==> src/rtl/lcd_arb_pkg.sv <==
// lcd_arb_pkg: shared state encoding, requester ids, defaults and helpers for the LCD update arbiter
package lcd_arb_pkg;
  typedef enum logic [1:0] {IDLE, LCD_REQ, LCD_REL, REQ_ACK} state_e;
  localparam logic REQ_RT = 1'b0;
  localparam logic REQ_STATS = 1'b1;
  localparam int DATA_W_DEF = 16;
  localparam int TIMEOUT_CYC_DEF = 50;
  function automatic int clog2(input int v);
    int r;
    r = 0;
    for (int x = v - 1; x > 0; x = x >> 1) r++;
    return r;
  endfunction
endpackage

==> src/rtl/lcd_update_arbiter_if.sv <==
// lcd_update_arbiter_if: requester, LCD-driver and status signals around the LCD update arbiter
interface lcd_update_arbiter_if import lcd_arb_pkg::*; #(
  parameter int DATA_W = DATA_W_DEF
);
  logic              Req0Update, Req0Ack, Req1Update, Req1Ack;
  logic              LCDUpdate, LCDAck, Owner, Busy, TimeoutErr;
  logic [DATA_W-1:0] Req0Data, Req1Data, LCDData;
  modport slave (
    input  Req0Update, Req0Data, Req1Update, Req1Data, LCDAck,
    output Req0Ack, Req1Ack, LCDUpdate, LCDData, Owner, Busy, TimeoutErr
  );
  modport master (
    output Req0Update, Req0Data, Req1Update, Req1Data, LCDAck,
    input  Req0Ack, Req1Ack, LCDUpdate, LCDData, Owner, Busy, TimeoutErr
  );
endinterface

==> src/rtl/lcd_arb_wdog.sv <==
// lcd_arb_wdog: cycle counter that flags when TIMEOUT_CYC enabled cycles pass without a clear
module lcd_arb_wdog import lcd_arb_pkg::*; #(
  parameter int TIMEOUT_CYC = TIMEOUT_CYC_DEF
) (
  input  logic clk,
  input  logic rst,
  input  logic clr_i,
  input  logic en_i,
  output logic expired_o
);
  localparam int W = clog2(TIMEOUT_CYC + 1);
  logic [W-1:0] cnt_q, cnt_d;
  assign cnt_d = (clr_i | ~en_i) ? '0 : cnt_q + 1'b1;
  assign expired_o = en_i && cnt_q == W'(TIMEOUT_CYC - 1);
  // count enabled cycles, restart on clear or when disabled
  always_ff @(posedge clk) begin
    if (rst) cnt_q <= '0;
    else cnt_q <= cnt_d;
  end
endmodule

==> src/rtl/lcd_update_arbiter.sv <==
// lcd_update_arbiter: round-robin share of one LCD driver port between two four-phase requesters (watchdog under LCD_ARB_TIMEOUT_EN)
module lcd_update_arbiter import lcd_arb_pkg::*; #(
  parameter int DATA_W = DATA_W_DEF
`ifdef LCD_ARB_TIMEOUT_EN
  , parameter int TIMEOUT_CYC = TIMEOUT_CYC_DEF
`endif
) (
  input logic Clk,
  input logic Rst,
  lcd_update_arbiter_if.slave bus
);
  state_e            state_q, state_d;
  logic              owner_q, last_q, lu_q, a0_q, a1_q, busy_q;
  logic              expired, pick, own_upd, grant;
  logic [DATA_W-1:0] data_q;
  assign own_upd = owner_q ? bus.Req1Update : bus.Req0Update;
  assign pick = (bus.Req0Update & bus.Req1Update) ? ~last_q : (bus.Req1Update ? REQ_STATS : REQ_RT);
  assign grant = state_q == IDLE && state_d == LCD_REQ;
  // next state: grant, LCD-side four-phase handshake, then requester-side release
  always_comb begin
    state_d = state_q;
    case (state_q)
      IDLE:    state_d = (bus.Req0Update | bus.Req1Update) ? LCD_REQ : IDLE;
      LCD_REQ: state_d = expired ? REQ_ACK : (bus.LCDAck ? LCD_REL : LCD_REQ);
      LCD_REL: state_d = (expired | ~bus.LCDAck) ? REQ_ACK : LCD_REL;
      REQ_ACK: state_d = own_upd ? REQ_ACK : IDLE;
      default: state_d = IDLE;
    endcase
  end
  // registered outputs decoded from the next state; message and owner held from grant to grant
  always_ff @(posedge Clk) begin
    if (Rst) begin
      state_q <= IDLE;
      owner_q <= REQ_RT;
      last_q  <= REQ_STATS;
      data_q  <= '0;
      lu_q    <= 1'b0;
      a0_q    <= 1'b0;
      a1_q    <= 1'b0;
      busy_q  <= 1'b0;
    end else begin
      state_q <= state_d;
      owner_q <= grant ? pick : owner_q;
      data_q  <= grant ? (pick ? bus.Req1Data : bus.Req0Data) : data_q;
      last_q  <= (state_q == REQ_ACK && state_d == IDLE) ? owner_q : last_q;
      lu_q    <= state_d == LCD_REQ;
      a0_q    <= state_d == REQ_ACK && owner_q == REQ_RT;
      a1_q    <= state_d == REQ_ACK && owner_q == REQ_STATS;
      busy_q  <= state_d != IDLE;
    end
  end
`ifdef LCD_ARB_TIMEOUT_EN
  logic terr_q;
  lcd_arb_wdog #(.TIMEOUT_CYC(TIMEOUT_CYC)) u_wdog (
    .clk      (Clk),
    .rst      (Rst),
    .clr_i    (state_d != state_q),
    .en_i     (state_q == LCD_REQ || state_q == LCD_REL),
    .expired_o(expired)
  );
  // sticky watchdog error, cleared only by reset
  always_ff @(posedge Clk) begin
    if (Rst) terr_q <= 1'b0;
    else terr_q <= terr_q | expired;
  end
  assign bus.TimeoutErr = terr_q;
`else
  assign expired = 1'b0;
  assign bus.TimeoutErr = 1'b0;
`endif
  assign bus.LCDUpdate = lu_q;
  assign bus.LCDData   = data_q;
  assign bus.Req0Ack   = a0_q;
  assign bus.Req1Ack   = a1_q;
  assign bus.Owner     = owner_q;
  assign bus.Busy      = busy_q;
endmodule
==> src/flat_wrapper.sv <==
// flat-port wrapper written by rule: the top's interface ports become plain ports
module lcd_update_arbiter_flat import lcd_arb_pkg::*;
#(
  parameter int DATA_W = DATA_W_DEF

)
  (Clk, Rst, bus_Req0Update, bus_Req0Data, bus_Req1Update, bus_Req1Data, bus_LCDAck, bus_Req0Ack, bus_Req1Ack, bus_LCDUpdate, bus_LCDData, bus_Owner, bus_Busy, bus_TimeoutErr);
  lcd_update_arbiter_if #(.DATA_W(DATA_W)) bus_i ();
  input logic Clk;
  input logic Rst;
  input wire logic [$bits(bus_i.Req0Update)-1:0] bus_Req0Update;
  input wire logic [$bits(bus_i.Req0Data)-1:0] bus_Req0Data;
  input wire logic [$bits(bus_i.Req1Update)-1:0] bus_Req1Update;
  input wire logic [$bits(bus_i.Req1Data)-1:0] bus_Req1Data;
  input wire logic [$bits(bus_i.LCDAck)-1:0] bus_LCDAck;
  output wire logic [$bits(bus_i.Req0Ack)-1:0] bus_Req0Ack;
  output wire logic [$bits(bus_i.Req1Ack)-1:0] bus_Req1Ack;
  output wire logic [$bits(bus_i.LCDUpdate)-1:0] bus_LCDUpdate;
  output wire logic [$bits(bus_i.LCDData)-1:0] bus_LCDData;
  output wire logic [$bits(bus_i.Owner)-1:0] bus_Owner;
  output wire logic [$bits(bus_i.Busy)-1:0] bus_Busy;
  output wire logic [$bits(bus_i.TimeoutErr)-1:0] bus_TimeoutErr;
  assign bus_i.Req0Update = bus_Req0Update;
  assign bus_i.Req0Data = bus_Req0Data;
  assign bus_i.Req1Update = bus_Req1Update;
  assign bus_i.Req1Data = bus_Req1Data;
  assign bus_i.LCDAck = bus_LCDAck;
  assign bus_Req0Ack = bus_i.Req0Ack;
  assign bus_Req1Ack = bus_i.Req1Ack;
  assign bus_LCDUpdate = bus_i.LCDUpdate;
  assign bus_LCDData = bus_i.LCDData;
  assign bus_Owner = bus_i.Owner;
  assign bus_Busy = bus_i.Busy;
  assign bus_TimeoutErr = bus_i.TimeoutErr;
  lcd_update_arbiter #(.DATA_W(DATA_W)) u_core (.Clk(Clk), .Rst(Rst), .bus(bus_i));
endmodule
==> config.mk <==
export PLATFORM = ihp-sg13g2
export DESIGN_NAME = lcd_update_arbiter_flat
export DESIGN_NICKNAME = d
export VERILOG_FILES = /design/src/rtl/lcd_arb_pkg.sv /design/src/rtl/lcd_update_arbiter_if.sv /design/src/rtl/lcd_arb_wdog.sv /design/src/rtl/lcd_update_arbiter.sv /design/src/flat_wrapper.sv
export SDC_FILE = /design/constraint.sdc
export NUM_CORES = 1
export LEC_CHECK = 0
export ABC_AREA = 1
export BUFFER_PORTS_ARGS = -buffer_cell sg13g2_buf_2
export CAP_MARGIN = 10
export CORE_MARGIN = 20
export CORE_UTILIZATION = 45
export CTS_CLUSTER_DIAMETER = 80
export DETAILED_ROUTE_END_ITERATION = 10
export GPL_TIMING_DRIVEN = 0
export PLACE_DENSITY = 0.78
export SLEW_MARGIN = 20
export SYNTH_ARGS = -nofsm -noshare
export SYNTH_HDL_FRONTEND = slang
export SYNTH_SLANG_ARGS = --single-unit
==> constraint.sdc <==
create_clock -name Clk -period 0.84 [get_ports Clk]
set_input_delay 0.042 -clock Clk [delete_from_list [all_inputs] [get_ports Clk]]
set_output_delay 0.042 -clock Clk [all_outputs]
set_load 0.05 [all_outputs]
==> results of run 1 <==
==> critical path: cells and delay by family (launching register included) <==
kind	cells	cell delay, ns
compound gates	1	0.09
buf+inv	3	0.25
flops	1	0.20
simple gates	2	0.23
==> synth_stat cells <==
library cell	count
inv_1	6
nand2_1	24
nand2b_1	16
nor3_1	3
nand3_1	18
buf_8	1
nor2_1	5
tielo	1
a21oi_1	19
nor3_2	1
nand4_1	1
nand2_2	2
tiehi	1
buf_2	1
buf_16	2
buf_4	1
nor2_2	1
buf_1	5
nand3b_1	17
o21ai_1	2
dfrbpq_1	24
inv_2	1
==> worst min path at each step <==
| stage | from | endpoint | slack, ns | cells after the start |
|---|---|---|---|---|
| after global routing | Rst | u_core.bus.LCDData[14] | 0.08 | 3 |
| after floorplan | Rst | u_core.last_q | 0.18 | 2 |
| final | Rst | u_core.bus.LCDData[14] | 0.08 | 3 |
| after detailed placement | Rst | u_core.bus.LCDData[14] | 0.28 | 3 |
| after CTS | Rst | u_core.bus.LCDData[14] | 0.07 | 3 |
| after global placement | Rst | u_core.last_q | 0.28 | 3 |
==> sequential cells by signal, indices dropped and copies added (netlist names) <==
name                  cells
u_core.bus.Busy           1
u_core.bus.LCDData       16
u_core.bus.LCDUpdate      1
u_core.bus.Owner          1
u_core.bus.Req0Ack        1
u_core.bus.Req1Ack        1
u_core.last_q             1
u_core.state_q            2
==> cells in the final DEF (no fill, tap or decap) <==
cell type | netlist | layout
buf_2 | 1 | 59
tiehi | 1 | 24
nand2_1 | 24 | 23
dfrbpq_1 | 24 | 21
nand3_1 | 18 | 18
a21oi_1 | 19 | 17
nand3b_1 | 17 | 17
nand2b_1 | 16 | 16
buf_1 | 5 | 15
buf_4 | 1 | 9
inv_1 | 6 | 6
nor3_1 | 3 | 3
nor2_1 | 5 | 3
buf_16 | 2 | 3
nor2_2 | 1 | 3
buf_8 | 1 | 3
nand2_2 | 2 | 3
dfrbpq_2 | 0 | 3
o21ai_1 | 2 | 2
a21oi_2 | 0 | 2
nand4_1 | 1 | 1
nor3_2 | 1 | 1
inv_2 | 1 | 1
tielo | 1 | 1
==> stage by stage <==
step                total power [mW]  hold slack, ns  util (%)  TNS, ns
CTS                             3.02          0.0677      67.7   -0.304
global placement                2.42           0.277      62.3   -0.580
global route                    3.17          0.0753      68.9   -0.982
detailed placement              2.45           0.277      63.6    -4.58
finish                          3.03          0.0767      68.9   -0.270
floorplan                       2.22           0.178         -        0
==> routing by layer <==
metal,global-route usage (%),up-vias,share of wire (%)
Metal4,0,0,1.1
Metal3,10.2,10,44
Metal1,-,704,-
Metal2,16.0,562,54
Metal5,0,-,0
==> timing repair <==
action	CTS	global route
pin swaps	4	4
endpoints found under the setup margin	20	21
resized for setup	13	11
setup buffers	6	0
==> power by group through the flow <==
stage          Sequential, mW  Clock (mW)  Combinational (mW)
2_1_floorplan            1.93           0               0.293
3_3_place_gp             1.75           0               0.661
3_5_place_dp             1.76           0               0.689
4_1_cts                  1.73       0.529               0.755
5_1_grt                  1.74       0.582               0.849
6_report                 1.73       0.509               0.790
==> cell families (layout without fill, tap and decap cells) <==
group	Yosys count	count (layout)	synth area share [%]
AND/OR/NAND/NOR	88	88	34.0
flip-flops	24	24	48.6
AO/OA/AOI/OAI	21	21	7.88
buffers and inverters	17	96	8.86
other	2	25	0.601
==> final cells by class <==
class,count,area [um2]
Fill cell,268,1550
Sequential cell,24,1180
Inverter,7,39.9
Clock buffer,8,94.3
Tie cell,25,181
Buffer,10,176
Timing Repair Buffer,71,711
Multi-Input combinational cell,109,1030
==> flow_summary.toml, run 1 <==
[outcome]
status = "finished, violations left"
violations = "negative setup slack"

[cells_and_area]
diodes = 0
stdcell_area_mm2 = 0.00342
area_growth_pct = 41.4
drive_above_1_share_pct = 34.3
final_nets = 290
layoutNonFillerInstCount = 254

[worst_hold_path]
hp-class = "input pin to register"

[power_and_ir_drop]
p_sw_uw = 735
internal_power_mw = 2.30
ir_drop_v = 0.00927
switching_share_pct = 24.2
combinationalPowerShare_pct = 26.0
p_seq_share_pct = 57.2
power_density_mw_per_mm2 = 887
power.clock.fraction_pct = 16.8
p_leak_nw = 115

[timing]
drv_fanout = 0
setup_ws_ns = -0.0564
tightest_slew_ns = 0.179
rsz0062_at_grt = "true"
hold_violations = 0
fin_crit_ns = 0.896
finalSetupViolCount = 11
fin_worst_skew_ns = 0.00334
max_freq_mhz = 1120
drv_slew = 0
period_share_pct = 107
slew_headroom_pct = 92.9

[floorplan]
dieArea_mm2 = 0.0128
start_util_pct = 48.7
taps = 0
die_w_um = 113
coreArea_mm2 = 0.00496
die_h_um = 113
io_pins = 59
num_rows = 18

[global_routing]
grt_pass1_vias = 1342
grt_usage_pct = 6.38
grt_pass1_wl_um = 8660
grt_max_degree = 9
antenna_found_initial = 0
overflow = 0

[placement]
placed_cells = 240
dp_hpwl_um = 4430
dp_slack_ns = -0.300
place_area_mm2 = 0.00316
place.gp.congestion = 0.583
portBuffers = 56

[critical_path]
r2r_end = "u_core.bus.LCDData[10]"
start_kind = "register"
max_stage_delay_ns = 0.20
rr_startpoint = "u_core.state_q[1]"
crit_arrival_ns = 0.96
crit_fanout = 8
crit_path_end_kind = "register"
rrSetupSlack_ns = -0.06
cp.required_ns = 0.90
crit_chain = "nor3_2, buf_8, buf_16, buf_16, nand3_1, a21oi_1"
cp-endpoint = "u_core.bus.LCDData[10]"
rr_worst_depth = 6
crit_top_cell = "buf_16"
crit_start = "u_core.state_q[1]"
crit_type = "register to register"
worst_path_max_delay_cell = "dfrbpq_2"

[clock_tree]
cts_max_path_buffers = 2
clkLatencyLatePin_ns = 0.19
cts_buffers = 5
cts_hold_buf = 0
htreeDepth = 2
cts_tree = "built"
cts-root-buf = "buf_4"
clkTransAtPathRegs_ns = 0.05
numClockSinks = 24

[flow_run]
maxCapViolations = 0

[detailed_routing]
antenna_left = 0
metal3WireLength_um = 2470
wl_metal4_um = 64
finalWirelength_um = 5570
dr.pass1.iters = 4
drc_errors = 0
avgViaCountPerCell = 5.02
vias = 1276
routedWlPerCell_um = 21.9
drt_iter0_markers = 63
drt-metal2-wl_um = 3030

[synthesis]
synth_area_mm2 = 0.00242
syn_area_per_cell_um2 = 15.9
synth_cell_types = 22
synth-warning-count = 1
synth_cells = 152
ys_ff_latch = 24
ys_seq_area_share_pct = 48.6
synth_top_area_cell = "dfrbpq_1"
synth_top_area_share_pct = 48.6
synthTopCellsByArea = "dfrbpq_1 (49%), nand3b_1 (8.9%), nand2_1 (7.2%)"
(Power assumes the default switching activity.)
==> inputs of run 2 (changes only) <==
--- a/config.mk
+++ b/config.mk
@@ -13,7 +13,7 @@
 export CTS_CLUSTER_DIAMETER = 80
 export DETAILED_ROUTE_END_ITERATION = 10
 export GPL_TIMING_DRIVEN = 0
-export PLACE_DENSITY = 0.78
+export PLACE_DENSITY = 0.75
 export SLEW_MARGIN = 20
 export SYNTH_ARGS = -nofsm -noshare
 export SYNTH_HDL_FRONTEND = slang
==> constraint.sdc (replaced) <==
create_clock -name Clk -period 0.85 [get_ports Clk]
set_input_delay 0.0425 -clock Clk [delete_from_list [all_inputs] [get_ports Clk]]
set_output_delay 0.0425 -clock Clk [all_outputs]
set_load 0.05 [all_outputs]
==> run 2 against run 1 <==
The run still ends with negative setup slack unresolved. Worst setup slack better by 0.0073 ns. Maximum frequency down 0.30%. Largest power group unchanged. Count of clock-buffer cells in the layout unchanged. Highest routed layer unchanged. Clock power about the same.
==> flow_summary.toml, run 2 (synthesis gave the netlist of run 1 again) <==
[floorplan]
dieArea_mm2 = 0.0128
die_h_um = 113
start_util_pct = 48.7
taps = 0
die_w_um = 113
num_rows = 18
io_pins = 59
coreArea_mm2 = 0.00496

[timing]
tns_ns = -0.0872
hold_violations = 0
fin_crit_ns = 0.899
max_freq_mhz = 1110
finalSetupViolCount = 5
setup_ws_ns = -0.0491
period_share_pct = 106
rsz0062_at_grt = "true"
fin_worst_skew_ns = 0.00306
tightest_slew_ns = 0.181
drv_fanout = 0
slew_headroom_pct = 92.8
drv_slew = 0

[clock_tree]
htreeDepth = 2
cts_tree = "built"
numClockSinks = 24
clkLatencyLatePin_ns = 0.20
cts_hold_buf = 0
cts_buffers = 5
clkTransAtPathRegs_ns = 0.05
cts_max_path_buffers = 2
cts-root-buf = "buf_4"

[placement]
place_area_mm2 = 0.00316
portBuffers = 56
dp_hpwl_um = 4710
place.gp.congestion = 0.569

[critical_path]
crit_chain = "nor3_2, buf_8, buf_16, buf_16, nand3_1, a21oi_1"
crit_path_end_kind = "register"
cp_top_family = "buffers and inverters"
cp.required_ns = 0.92
cp.buffers_inverters = 3
crit_type = "register to register"
start_kind = "register"
rr_worst_depth = 6
rr_startpoint = "u_core.state_q[1]"
crit_top_cell = "buf_16"
crit_fanout = 8
worst-path-stages = 6
rrSetupSlack_ns = -0.05
worst_path_max_delay_cell = "dfrbpq_2"
max_stage_delay_ns = 0.20
r2r_end = "u_core.bus.LCDData[8]"
crit_arrival_ns = 0.96

[worst_hold_path]
holdPathEnd = "u_core.bus.Req1Ack"
hold_path_depth = 3
hp-class = "input pin to register"
hold_start = "Rst"

[global_routing]
grt_pass1_vias = 1353
grt_usage_pct = 6.63
grt_pass1_wl_um = 8990
antenna_found_initial = 0
overflow = 0
grt_max_degree = 9

[power_and_ir_drop]
finalPower_mw = 3.09
p_leak_nw = 116
ir_drop_v = 0.00826
power_density_mw_per_mm2 = 875

[outcome]
status = "finished, violations left"
violations = "negative setup slack"

[detailed_routing]
drt_iter0_markers = 88
dr.max_layer_used = "Metal4"
vias = 1308
avgViaCountPerCell = 5.11
routedWlPerCell_um = 22.6
metal3WireLength_um = 2530
wl_metal4_um = 86
drc_errors = 0
drt-metal2-wl_um = 3160
finalWirelength_um = 5780
antenna_left = 0
dr.pass1.iters = 4

[cells_and_area]
area_growth_pct = 46.2
largest_register_ffs = 16
diodes = 0
final_cell_mix = "buf_2 (63), tiehi (24), dfrbpq_1 (20)"
stdcell_area_mm2 = 0.00353
fillers = 240
final_common_cell = "buf_2"
drive_above_1_share_pct = 38.7
final_nets = 292

[flow_run]
maxCapViolations = 0
-- run 2: worst register-to-register path, stage delays in order (launching register included) --
cell and delay (ns):
dfrbpq_2 0.20, nor3_2 0.14, buf_8 0.12, buf_16 0.07, buf_16 0.07, nand3_1 0.08, a21oi_1 0.10
-- run 2: worst max path at each step --
| stage | start | to | slack (ns) |
|---|---|---|---|
| after detailed placement | bus_Req1Update | u_core.bus.LCDData[6] | -0.29 |
| after global routing | u_core.state_q[1] | u_core.bus.LCDData[8] | -0.09 |
| after CTS | u_core.state_q[0] | u_core.bus.LCDData[6] | -0.04 |
| after floorplan | u_core.state_q[1] | u_core.bus.LCDData[10] | 0.08 |
| final | u_core.state_q[1] | u_core.bus.LCDData[8] | -0.05 |
| after global placement | u_core.last_q | u_core.bus.LCDData[15] | -0.05 |
-- run 2: report_power, final --
part | internal, mW | total [mW] | switching (mW)
sequential | 1.68 | 1.72 | 0.0451
combinational | 0.399 | 0.864 | 0.465
clock | 0.257 | 0.507 | 0.250
total | 2.33 | 3.09 | 0.761
-- run 2: stage by stage --
step	std cells	hold WS [ns]	utilization, %	setup slack [ns]
2_1_floorplan	175	0.179	-	0.0753
3_3_place_gp	231	0.273	62.3	-0.0544
3_5_place_dp	240	0.265	63.6	-0.294
4_1_cts	253	0.0580	67.5	-0.0404
5_1_grt	256	0.0692	71.2	-0.0867
6_report	256	0.0636	71.2	-0.0491
-- run 2: metal layers --
layer	vias up	GRT usage [%]
Metal5	-	0
Metal4	0	0
Metal3	24	10.0
Metal2	571	17.4
Metal1	713	-
-- run 2: area by class of cell --
| type | count | area [um2] | area share (%) |
|---|---|---|---|
| timing repair buffer | 73 | 789 | 22.3 |
| sequential | 24 | 1180 | 33.5 |
| clock buffer | 8 | 94.3 | 2.67 |
| buffer | 10 | 185 | 5.24 |
| tie | 25 | 181 | 5.14 |
| multi-input combinational | 109 | 1060 | 29.9 |
| inverter | 7 | 43.5 | 1.23 |
-- run 2: timing repair --
item                                    in CTS  in global routing
endpoints found under the hold margin        0                  0
resized for setup                           12                 26
pin swaps                                    3                  7
endpoints found under the setup margin      20                 22
setup buffers                                5                  3
